==> config.mk <==
export PLATFORM = asap7
export DESIGN_NAME = cpu_top
export DESIGN_NICKNAME = d
export VERILOG_FILES = /design/src/rtl/cpu_top.sv
export SDC_FILE = /design/constraint.sdc
export NUM_CORES = 1
export LEC_CHECK = 0
export ABC_CLOCK_PERIOD_IN_PS = 2890
export BUFFER_PORTS_ARGS = -buffer_cell BUFx4_ASAP7_75t_R
export CAP_MARGIN = 20
export CORE_ASPECT_RATIO = 0.6
export CORE_UTILIZATION = 45
export CORNER = TC
export DETAILED_ROUTE_END_ITERATION = 16
export PLACE_DENSITY_LB_ADDON = 0.12
export SLEW_MARGIN = 10
export SYNTH_ARGS = -nofsm -noshare
export SYNTH_HDL_FRONTEND = slang
export SYNTH_HIERARCHICAL = 1
export SYNTH_MINIMUM_KEEP_SIZE = 0
export SYNTH_SLANG_ARGS = --single-unit
export TNS_END_PERCENT = 5
==> constraint.sdc <==
# times in ps, capacitances in fF
create_clock -name clk -period 2890 [get_ports clk]
set_input_delay 578 -clock clk [delete_from_list [all_inputs] [get_ports clk]]
set_output_delay 578 -clock clk [all_outputs]
set_load 3 [all_outputs]
==> src/rtl/cpu_top.sv <==
// cpu_top: multicycle 16-bit accumulator CPU (fetch F0/F1/F2, execute E0/E1, HALTED).
// Instruction word is {opcode[7:0], address[7:0]}; memory is external, 256x16, with a
// one-cycle synchronous read.
// Ports:
//   clk             system clock, rising edge
//   rst_n           asynchronous active-low reset
//   MBR_in_memory   memory read data, valid one cycle after MAR_out_memory
//   MAR_out_memory  memory address (MAR register)
//   MBR_out_memory  memory write data (MBR register); written when Control_Signals[11]=1
// Control_Signals map:
//   [0] MAR<-PC  [1] PC+1  [2] IR load  [3] MAR<-addr  [4] MBR<-ACC  [5] BR load
//   [6] ACC write  [7] flags write  [8] PC<-addr  [9] subtract  [10] PC<-addr if ACC>=0
//   [11] memory write  [15:12] ALU function

module cpu_pc (
    input  logic       clk,
    input  logic       rst_n,
    input  logic       inc,
    input  logic       load,
    input  logic [7:0] addr,
    output logic [7:0] PC_out
);
    always_ff @(posedge clk or negedge rst_n) begin
        if (!rst_n)    PC_out <= 8'd0;
        else if (load) PC_out <= addr;
        else if (inc)  PC_out <= PC_out + 8'd1;
    end
endmodule

module cpu_ir (
    input  logic       clk,
    input  logic       rst_n,
    input  logic       load,
    input  logic [7:0] din,
    output logic [7:0] IR_out
);
    always_ff @(posedge clk or negedge rst_n) begin
        if (!rst_n)    IR_out <= 8'd0;
        else if (load) IR_out <= din;
    end
endmodule

module cpu_mar (
    input  logic       clk,
    input  logic       rst_n,
    input  logic       load_pc,
    input  logic       load_addr,
    input  logic [7:0] pc,
    input  logic [7:0] addr,
    output logic [7:0] MAR_out_memory
);
    always_ff @(posedge clk or negedge rst_n) begin
        if (!rst_n)         MAR_out_memory <= 8'd0;
        else if (load_pc)   MAR_out_memory <= pc;
        else if (load_addr) MAR_out_memory <= addr;
    end
endmodule

module cpu_mbr (
    input  logic        clk,
    input  logic        rst_n,
    input  logic        load,
    input  logic [15:0] din,
    output logic [15:0] MBR_out
);
    always_ff @(posedge clk or negedge rst_n) begin
        if (!rst_n)    MBR_out <= 16'd0;
        else if (load) MBR_out <= din;
    end
endmodule

module cpu_br (
    input  logic        clk,
    input  logic        rst_n,
    input  logic        load,
    input  logic [15:0] din,
    output logic [15:0] BR_out
);
    always_ff @(posedge clk or negedge rst_n) begin
        if (!rst_n)    BR_out <= 16'd0;
        else if (load) BR_out <= din;
    end
endmodule

// Accumulator plus ALU; ALUflags = {Z, N, C, V}.
module cpu_alu_acc (
    input  logic        clk,
    input  logic        rst_n,
    input  logic        acc_we,
    input  logic        flags_we,
    input  logic [3:0]  func,
    input  logic        sub,
    input  logic [15:0] operand,
    output logic [15:0] ACC_out
);
    localparam logic [3:0] AluPass = 4'd0, AluAdd = 4'd1, AluMpy = 4'd2, AluAnd = 4'd3;
    localparam logic [3:0] AluOr = 4'd4, AluNot = 4'd5, AluShr = 4'd6, AluShl = 4'd7;

    logic [3:0]         ALUflags;
    logic [15:0]        res, opnd_b;
    logic [16:0]        sum;
    logic signed [31:0] prod;
    logic               c, v;

    always_comb begin
        res    = ACC_out;
        c      = 1'b0;
        v      = 1'b0;
        sum    = '0;
        prod   = '0;
        // Subtraction is ACC + ~M + 1, so the adder carry is the not-borrow.
        opnd_b = sub ? ~operand : operand;
        case (func)
            AluPass: res = operand;
            AluAdd: begin
                sum = {1'b0, ACC_out} + {1'b0, opnd_b} + {16'd0, sub};
                res = sum[15:0];
                c   = sum[16];
                v   = (ACC_out[15] == opnd_b[15]) && (res[15] != ACC_out[15]);
            end
            AluMpy: begin
                prod = $signed({{16{ACC_out[15]}}, ACC_out})
                     * $signed({{16{operand[15]}}, operand});
                res  = prod[15:0];
                v    = prod[31:16] != {16{prod[15]}};
            end
            AluAnd: res = ACC_out & operand;
            AluOr:  res = ACC_out | operand;
            AluNot: res = ~ACC_out;
            AluShr: begin
                res = {ACC_out[15], ACC_out[15:1]};
                c   = ACC_out[0];
            end
            AluShl: begin
                res = {ACC_out[14:0], 1'b0};
                c   = ACC_out[15];
            end
            default: ;
        endcase
    end

    always_ff @(posedge clk or negedge rst_n) begin
        if (!rst_n) begin
            ACC_out  <= 16'd0;
            ALUflags <= 4'd0;
        end else begin
            if (acc_we)   ACC_out  <= res;
            if (flags_we) ALUflags <= {res == 16'd0, res[15], c, v};
        end
    end
endmodule

module cpu_top (
    input  logic        clk,
    input  logic        rst_n,
    input  logic [15:0] MBR_in_memory,
    output logic [7:0]  MAR_out_memory,
    output logic [15:0] MBR_out_memory
);
    typedef enum logic [2:0] {StF0, StF1, StF2, StE0, StE1, StHalted} state_t;

    localparam logic [7:0] OpStore = 8'h01, OpLoad = 8'h02, OpAdd = 8'h03, OpSub = 8'h04;
    localparam logic [7:0] OpJmpgez = 8'h05, OpJmp = 8'h06, OpHalt = 8'h07, OpMpy = 8'h08;
    localparam logic [7:0] OpAnd = 8'h0A, OpOr = 8'h0B, OpNot = 8'h0C, OpShr = 8'h0D;
    localparam logic [7:0] OpShl = 8'h0E;
    localparam logic [3:0] AluPass = 4'd0, AluAdd = 4'd1, AluMpy = 4'd2, AluAnd = 4'd3;
    localparam logic [3:0] AluOr = 4'd4, AluNot = 4'd5, AluShr = 4'd6, AluShl = 4'd7;

    state_t      state_q, state_d;
    logic [15:0] ctrl, Control_Signals;
    logic [7:0]  pc, ir;
    logic [15:0] acc, br, operand;
    logic        pc_load, mbr_load;

    always_ff @(posedge clk or negedge rst_n) begin
        if (!rst_n) state_q <= StF0;
        else        state_q <= state_d;
    end

    always_comb begin
        state_d = state_q;
        ctrl    = '0;
        case (state_q)
            StF0: begin
                ctrl[0] = 1'b1;
                state_d = StF1;
            end
            StF1: state_d = StF2;
            StF2: begin
                ctrl[1] = 1'b1;
                ctrl[2] = 1'b1;
                ctrl[3] = 1'b1;
                state_d = (MBR_in_memory[15:8] == OpHalt) ? StHalted : StE0;
            end
            StE0: begin
                ctrl[4] = (ir == OpStore);
                state_d = StE1;
            end
            StE1: begin
                state_d = StF0;
                case (ir)
                    OpStore:  ctrl[11] = 1'b1;
                    OpLoad:   begin ctrl[5] = 1'b1; ctrl[6] = 1'b1; ctrl[15:12] = AluPass; end
                    OpAdd:    begin ctrl[7:5] = 3'b111; ctrl[15:12] = AluAdd; end
                    OpSub:    begin ctrl[7:5] = 3'b111; ctrl[9] = 1'b1; ctrl[15:12] = AluAdd; end
                    OpMpy:    begin ctrl[7:5] = 3'b111; ctrl[15:12] = AluMpy; end
                    OpAnd:    begin ctrl[7:5] = 3'b111; ctrl[15:12] = AluAnd; end
                    OpOr:     begin ctrl[7:5] = 3'b111; ctrl[15:12] = AluOr; end
                    OpNot:    begin ctrl[7:6] = 2'b11; ctrl[15:12] = AluNot; end
                    OpShr:    begin ctrl[7:6] = 2'b11; ctrl[15:12] = AluShr; end
                    OpShl:    begin ctrl[7:6] = 2'b11; ctrl[15:12] = AluShl; end
                    OpJmpgez: ctrl[10] = 1'b1;
                    OpJmp:    ctrl[8] = 1'b1;
                    default:  ;
                endcase
            end
            StHalted: ;
            default: state_d = StF0;
        endcase
    end

    // Gated by reset so no strobe (in particular the write) survives an abort.
    assign Control_Signals = rst_n ? ctrl : 16'd0;

    assign pc_load  = Control_Signals[8] | (Control_Signals[10] & ~acc[15]);
    assign mbr_load = Control_Signals[4] & ~Control_Signals[11];
    // BR is bypassed in the cycle it loads, so E1 can execute on the fresh operand.
    assign operand  = Control_Signals[5] ? MBR_in_memory : br;

    cpu_pc u_PC (
        .clk(clk), .rst_n(rst_n), .inc(Control_Signals[1]), .load(pc_load),
        .addr(MAR_out_memory), .PC_out(pc)
    );

    cpu_ir u_IR (
        .clk(clk), .rst_n(rst_n), .load(Control_Signals[2]), .din(MBR_in_memory[15:8]),
        .IR_out(ir)
    );

    cpu_mar u_MAR (
        .clk(clk), .rst_n(rst_n), .load_pc(Control_Signals[0]), .load_addr(Control_Signals[3]),
        .pc(pc), .addr(MBR_in_memory[7:0]), .MAR_out_memory(MAR_out_memory)
    );

    cpu_mbr u_MBR (
        .clk(clk), .rst_n(rst_n), .load(mbr_load), .din(acc), .MBR_out(MBR_out_memory)
    );

    cpu_br u_BR (
        .clk(clk), .rst_n(rst_n), .load(Control_Signals[5]), .din(MBR_in_memory), .BR_out(br)
    );

    cpu_alu_acc u_ALU_ACC (
        .clk(clk), .rst_n(rst_n), .acc_we(Control_Signals[6]), .flags_we(Control_Signals[7]),
        .func(Control_Signals[15:12]), .sub(Control_Signals[9]), .operand(operand),
        .ACC_out(acc)
    );
endmodule

==> impl_metrics.csv, run 1 <==
group,metric,value,unit
status,outcome,"finished clean",
logic_synthesis,yosysWarnings,38,
clock_tree,insertion_delay,57,ps
clock_tree,clock_path_buffers,2,
routing,drt-initial-drc-count,377,
finish,final_util,47.4,%
timing,hold_viol_final,0,
critical_path,criticalPathCategory,"in -> reg",
global_route,gr-total-overflow,0,
floorplanning,rows,53,
critical_path,crit_fanout,48,
finish,drive_gt1_share,37.4,%
clock_tree,htree_levels,3,
clock_tree,clk_pin_slew_worst_paths,16,ps
global_route,grt_max_degree,56,
timing,setup_viol,0,
clock_tree,cts_tree,"done",
routing,routed_via_density,7.98,
global_route,grt_pass1_wl,5.82,mm
critical_path,critPathLaunchType,"primary input",
clock_tree,post-cts-setup-buffers,0,
critical_path,required,2927,ps
floorplanning,core_area,345,um^2
timing,clock.fmax,559,MHz
routing,drc_errors,0,
flow_run,drv_cap,0,
placed_design,place.gp.congestion,0.610,
finish,antenna_cells,0,
routing,vias,11740,
critical_path,cp-end-kind,"flop",
global_route,grt_pass1_vias,9917,
floorplanning,initial_core_util,45.7,%
routing,wl_per_cell,2.64,um
clock_tree,postCtsResizedCells,0,
timing,holdWs,76.3,ps
min_path,min_path_type,"reg -> reg",
global_route,grt_usage,11.0,%
timing,fin_skew,4.15,ps
clock_tree,root_buffer,"BUFx8",
timing,fin_crit_sh,61.9,%
finish,nets,1456,
logic_synthesis,synth_area_per_cell,0.120,um^2
timing,grt_setup_unrepaired,"no",
floorplanning,die_area,431,um^2
clock_tree,cts_buffers,9,
floorplanning,pin_count,42,
clock_tree,cts_hold_repair.buffers,0,
routing,antenna_left,0,
logic_synthesis,syn_area,157,um^2
placed_design,dp_hpwl,3.01,mm
timing,setup-tns-final,0,ps
clock_tree,cts.sink_count,75,
routing,first_pass_iters,6,
floorplanning,fp.dieW,26.1,um
finish,syn2layout_area_growth,3.76,%
timing,drv_slew,0,
placed_design,portBuffers,41,
finish,fill_cells,1861,
timing,worst_pin_slew,199,ps
floorplanning,die_y,16.5,um
routing,wirelength,3.88,mm
finish,multi_input_area,112,um^2
logic_synthesis,syn_inst,1311,
timing,relSlewSlack,37.8,%
timing,min_period,1788,ps
finish,seqCellArea,28.4,um^2
critical_path,arrival,1825,ps
-- area by class of cell --
class / count / area share (%)
well taps: 106 / 1.89
clock buffers: 12 / 1.26
multi-input cells: 934 / 68.3
clock inverters: 4 / 0.232
inverters: 212 / 5.79
tie cells: 80 / 2.14
repair buffers: 49 / 2.99
flip-flops and latches: 75 / 17.4
-- per-layer routing --
metal  track usage [%]  routed length (um)
M2                31.6                1760
M3                18.4                1610
M4                3.10                 482
M5               0.916                  35
M6                   0                   0
M7                   0                   0
-- metrics by stage --
stage,std cells,worst slack [ps],cell area (um^2)
finish,1472,1102,163
global route,1472,1066,163
CTS,1472,1127,163
detailed placement,1456,1069,161
global placement,1456,1077,161
floorplan,1383,1297,161
-- worst paths after layout --
| path | startpoint | endpoint | slack [ps] | depth (start not counted) |
|---|---|---|---|---|
| hold / removal | u_MAR/MAR_out_memory[1] | u_PC/PC_out[1] | 76 | 2 |
| setup reg to reg | u_IR/IR_out[0] | u_ALU_ACC/ACC_out[14] | 1567 | 28 |
| hold reg to reg | u_MAR/MAR_out_memory[1] | u_PC/PC_out[1] | 76 | 2 |
| min in group asynchronous | rst_n | u_PC/PC_out[6] | 527 | 1 |
| setup / recovery | rst_n | u_ALU_ACC/ACC_out[14] | 1102 | 27 |
| max in group asynchronous | rst_n | u_ALU_ACC/ACC_out[5] | 2236 | 2 |
-- state kept, by name (all words and copies together) (netlist names) --
register	count
u_ALU_ACC/ACC_out	16
u_MAR/MAR_out_memory	8
state_q	3
u_IR/IR_out	8
u_PC/PC_out	8
u_MBR/MBR_out	16
u_BR/BR_out	16
-- worst max-delay path: stages --
cell and delay [ps]:
BUFx4 41, AND2x2 35, AND5x2 38, NAND2x2 46
INVx5 52, AND2x2 42, AO21x1 83, AND2x2 54
FAx1 48, INVx1 19, FAx1 136, OR4x1 78
INVx1 23, FAx1 70, XOR2x2 45, FAx1 61
INVx2 26, FAx1 32, MAJx2 40, MAJx2 32
MAJx2 30, MAJx2 32, MAJx2 30, MAJx2 29
XNOR2x2 31, AO221x1 26, OA211x2 27
-- layout by cell type, fill, tap and decap left out, types with 7 or more instances in the layout --
cell and count:
AO21x2 32, MAJx2 18, AOI22x1 7, NAND2x1 45, BUFx4 41, XNOR2x1 9, AND3x1 35, OR4x1 8
XOR2x2 24, AO21x1 87, OA21x2 48, AO211x2 7, AO221x1 22, XNOR2x2 100, OR3x1 38, OR2x2 16
DFFASRHQNx1 75, NOR2x1 94, AO22x1 7, AO32x1 11, AND5x1 7, BUFx3 8, TIEHIx1 75, AND4x1 7
AND2x4 11, FAx1 77, OA211x2 32, AOI211x1 7, INVx1 204, BUFx8 9, OAI21x1 8, AND2x2 134
Power of run 1 is not shown: default switching activity piles up to over one toggle a cycle in this logic, so the estimate is an artifact.
==> run 2: changes to the inputs <==
- ABC_CLOCK_PERIOD_IN_PS: 2890 -> 1640
- clock period: 2890 -> 1640 ps (I/O delays scaled with it)
==> impl_metrics.csv, run 2 (same netlist as run 1, synthesis figures left out) <==
group,metric,value,unit
status,outcome,"finished clean",
critical_path,required,1678,ps
routing,wl_per_cell,2.64,um
flow_run,drv_cap,0,
timing,min_period,1471,ps
critical_path,crit_path_max_incr_delay,136,ps
routing,wl_m3,1.63,mm
floorplanning,fp.dieW,26.1,um
finish,antenna_cells,0,
global_route,grt_pass1_wl,5.81,mm
routing,first_pass_iters,4,
critical_path,critPathLaunchType,"primary input",
floorplanning,die_y,16.5,um
timing,grt_setup_unrepaired,"no",
floorplanning,core_area,345,um^2
finish,final_util,47.6,%
finish,design_area,164,um^2
critical_path,cpMaxStageDelayCell,"FAx1",
global_route,grt-busiest-layer,"M2",
routing,drt-initial-drc-count,359,
finish,drive_gt1_share,37.6,%
floorplanning,pin_count,42,
routing,routed_via_density,7.95,
clock_tree,cts_buffers,9,
timing,worst_pin_slew,190,ps
finish,syn2layout_area_growth,4.15,%
clock_tree,cts_hold_repair.buffers,0,
timing,relSlewSlack,40.7,%
floorplanning,rows,53,
global_route,grt_max_degree,57,
timing,hold_viol_final,0,
routing,dr_wl_m4,475,um
timing,holdWs,75.6,ps
placed_design,dpl_cell_area,161,um^2
finish,layout_common_cells,"204 x INVx1, 134 x AND2x2, 100 x XNOR2x2, 94 x NOR2x1, 87 x AO21x1",
finish,nets,1461,
global_route,m3_usage,18.6,%
critical_path,cp-end-kind,"flop",
clock_tree,insertion_delay,57,ps
clock_tree,cts_tree,"done",
placed_design,place.gp.congestion,0.610,
clock_tree,cts.sink_count,75,
timing,clock.fmax,680,MHz
critical_path,r2r-start,"u_IR/IR_out[3]",
placed_design,dp_hpwl,3.01,mm
timing,drv_slew,0,
min_path,min_path_type,"reg -> reg",
clock_tree,clock_path_buffers,2,
routing,wirelength,3.90,mm
global_route,grtUsagem4,3.64,%
clock_tree,clk_pin_slew_worst_paths,17,ps
global_route,grt_pass1_vias,10146,
floorplanning,initial_core_util,45.7,%
global_route,gr-total-overflow,0,
global_route,grt_usage,11.0,%
critical_path,reg2reg_slack,381,ps
floorplanning,die_area,431,um^2
timing,setup_viol,0,
finish,final_common_cell,"INVx1",
min_path,min_from,"u_MAR/MAR_out_memory[1]",
critical_path,crit_top_cell,"MAJx2",
routing,drt-m2-wl,1.77,mm
global_route,use_m2,30.9,%
timing,setup-tns-final,0,ps
clock_tree,post-cts-setup-buffers,0,
clock_tree,postCtsResizedCells,0,
critical_path,regToRegEndpoint,"u_ALU_ACC/ACC_out[14]",
critical_path,arrival,1509,ps
finish,reg.largest.list,"u_ALU_ACC/ACC_out (16), u_BR/BR_out (16), u_MBR/MBR_out (16)",
clock_tree,htree_levels,3,
timing,fin_crit_sh,89.7,%
clock_tree,root_buffer,"BUFx8",
routing,drc_errors,0,
routing,antenna_left,0,
min_path,holdPathStages,2,
routing,vias,11748,
timing,fin_skew,4.71,ps
critical_path,reg2reg_depth,28,
critical_path,criticalPathCategory,"in -> reg",
placed_design,portBuffers,41,
min_path,whs_endpoint,"u_PC/PC_out[1]",
critical_path,crit_fanout,48,
[run 2: how the worst max path moves through the flow]
stage,from,end,cells past startpoint
global route,rst_n,u_ALU_ACC/ACC_out[14],27
detailed placement,rst_n,u_ALU_ACC/ACC_out[14],27
CTS,rst_n,u_ALU_ACC/ACC_out[14],27
global placement,rst_n,u_ALU_ACC/ACC_out[14],29
finish,rst_n,u_ALU_ACC/ACC_out[14],27
floorplan,rst_n,u_ALU_ACC/ACC_out[14],28
[run 2: worst max-delay path, delay by kind of cell]
family / cells / cell delay (ps)
xor gates and xnor gates: 2 / 77
AOI/OAI and AO/OA: 3 / 108
and+or+nand+nor: 6 / 274
buffers and inverters: 5 / 161
adders and majority gates: 11 / 542
[run 2: through the flow]
step / setup slack (ps) / std cells
CTS: 179 / 1477
global placement: 136 / 1461
detailed placement: 119 / 1461
global route: 121 / 1477
finish: 169 / 1477
floorplan: 297 / 1383
[run 2: layout make-up]
class                           count  area [um^2]
Clock buffer                       12         2.03
Clock inverter                      4        0.583
Fill cell                        1891          181
Inverter                          212         9.46
Multi-Input combinational cell    934          112
Sequential cell                    75         28.4
Tap cell                          106         3.09
Tie cell                           80         3.50
Timing Repair Buffer               54         5.32
[run 2: metal layers]
| metal | part of all wire [%] | up-vias |
|---|---|---|
| M3 | 42 | 842 |
| M7 | 0 | - |
| M6 | 0 | 0 |
| M1 | - | 4122 |
| M2 | 45 | 6736 |
| M4 | 12 | 48 |
| M5 | 0.82 | 0 |
Power of run 2 is left out for the same reason.
==> run 3: changes to the inputs <==
- ABC_AREA: unset -> 1
==> impl_metrics.csv, run 3 <==
group,metric,value,unit
timing,setup_ws,295,ps
routing,drc_errors,0,
clock_tree,cts_buffers,9,
routing,wl_per_cell,2.48,um
routing,drt-m2-wl,1.76,mm
clock_tree,cts.sink_count,75,
finish,multi_input_area,113,um^2
finish,final_common_cell,"INVx1",
status,outcome,"finished clean",
clock_tree,cts_hold_repair.buffers,0,
min_path,min_path_type,"reg -> reg",
routing,antenna_left,0,
routing,drt-initial-drc-count,265,
timing,setup-tns-final,0,ps
clock_tree,postCtsResizedCells,0,
routing,wirelength,3.81,mm
timing,setup_viol,0,
clock_tree,root_buffer,"BUFx8",
timing,worst_pin_slew,286,ps
routing,dr_wl_m4,559,um
routing,vias,11447,
timing,drv_slew,0,
global_route,gr-total-overflow,0,
logic_synthesis,yosysWarnings,38,
global_route,grt_max_degree,64,
timing,grt_setup_unrepaired,"no",
floorplanning,pin_count,42,
logic_synthesis,synth_area_per_cell,0.119,um^2
critical_path,cpMaxStageDelayCell,"FAx1",
flow_run,drv_cap,0,
finish,fin_cells,1539,
logic_synthesis,syn_area,161,um^2
placed_design,pre_cts_slack,235,ps
routing,first_pass_iters,4,
routing,wl_m3,1.45,mm
critical_path,criticalPathCategory,"in -> reg",
placed_design,place.gp.congestion,0.618,
critical_path,critPathLaunchType,"primary input",
routing,routed_via_density,7.44,
critical_path,crit_fanout,18,
finish,fill_cells,1901,
timing,holdWs,55.8,ps
clock_tree,cts_tree,"done",
routing,topRoutingLayerUsed,"M6",
clock_tree,htree_levels,3,
timing,fin_crit_sh,82.0,%
timing,min_period,1345,ps
finish,syn2layout_area_growth,4.28,%
global_route,grt_pass1_wl,5.81,mm
critical_path,arrival,1382,ps
finish,antenna_cells,0,
placed_design,dp_hpwl,3.15,mm
critical_path,required,1677,ps
floorplanning,rows,53,
clock_tree,post-cts-setup-buffers,0,
floorplanning,initial_core_util,46.1,%
placed_design,portBuffers,41,
timing,relSlewSlack,10.6,%
critical_path,cp-end-kind,"flop",
floorplanning,die_area,439,um^2
timing,clock.fmax,743,MHz
clock_tree,clock_path_buffers,2,
floorplanning,die_y,16.6,um
timing,fin_skew,3.39,ps
timing,hold_viol_final,0,
finish,drive_gt1_share,24.1,%
clock_tree,clk_pin_slew_worst_paths,16,ps
finish,layout_common_cells,"220 x INVx1, 160 x NAND2x1, 153 x NOR2x1, 104 x XOR2x2, 97 x OAI21x1",
finish,reg.largest.list,"u_ALU_ACC/ACC_out (16), u_BR/BR_out (16), u_MBR/MBR_out (16)",
floorplanning,core_area,349,um^2
global_route,grt_pass1_vias,10129,
finish,nets,1523,
critical_path,crit_path_max_incr_delay,108,ps
critical_path,crit_top_cell,"NAND2x1",
finish,seqCellArea,28.4,um^2
logic_synthesis,syn_inst,1353,
clock_tree,insertion_delay,57,ps
global_route,grt_usage,10.6,%
floorplanning,fp.dieW,26.4,um
placed_design,dp.cells,1522,
## run 3: final cells by class
type / instances / area share (%)
timing repair buffer: 55 / 3.26
clock inverter: 3 / 0.148
tap: 106 / 1.85
clock buffer: 13 / 1.25
tie: 80 / 2.09
sequential: 75 / 17.0
inverter: 243 / 6.69
multi-input combinational: 964 / 67.7
## run 3: path summary, 6_finish.rpt
path	from	endpoint	slack [ps]	cells after the start
max in group asynchronous	rst_n	u_ALU_ACC/ACC_out[3]	1218	2
setup / recovery	rst_n	u_ALU_ACC/ACC_out[14]	295	31
min in group asynchronous	rst_n	u_ALU_ACC/ACC_out[13]	277	1
hold reg to reg	u_BR/BR_out[8]	u_BR/BR_out[8]	56	1
hold / removal	u_BR/BR_out[8]	u_BR/BR_out[8]	56	1
setup reg to reg	u_IR/IR_out[0]	u_ALU_ACC/ACC_out[14]	496	31
## run 3: critical path, delay by kind of cell
family	cells	cell delay [ps]
simple gates	9	277
compound gates	11	271
fa+ha+maj	4	257
buf+inv	6	183
xor+xnor	1	40
## run 3: per-stage QoR
step / utilization (%) / cell area [um^2]
floorplan: - / 164
global placement: 47.3 / 165
detailed placement: 47.3 / 165
CTS: 48.0 / 167
global route: 48.1 / 167
finish: 48.1 / 167
## run 3: layer usage
metal,up-vias,track usage [%]
M1,4115,-
M2,6483,30.7
M3,793,16.1
M4,54,4.76
M5,2,1.27
M6,0,0
M7,-,0
Power of run 3 is left out for the same reason.
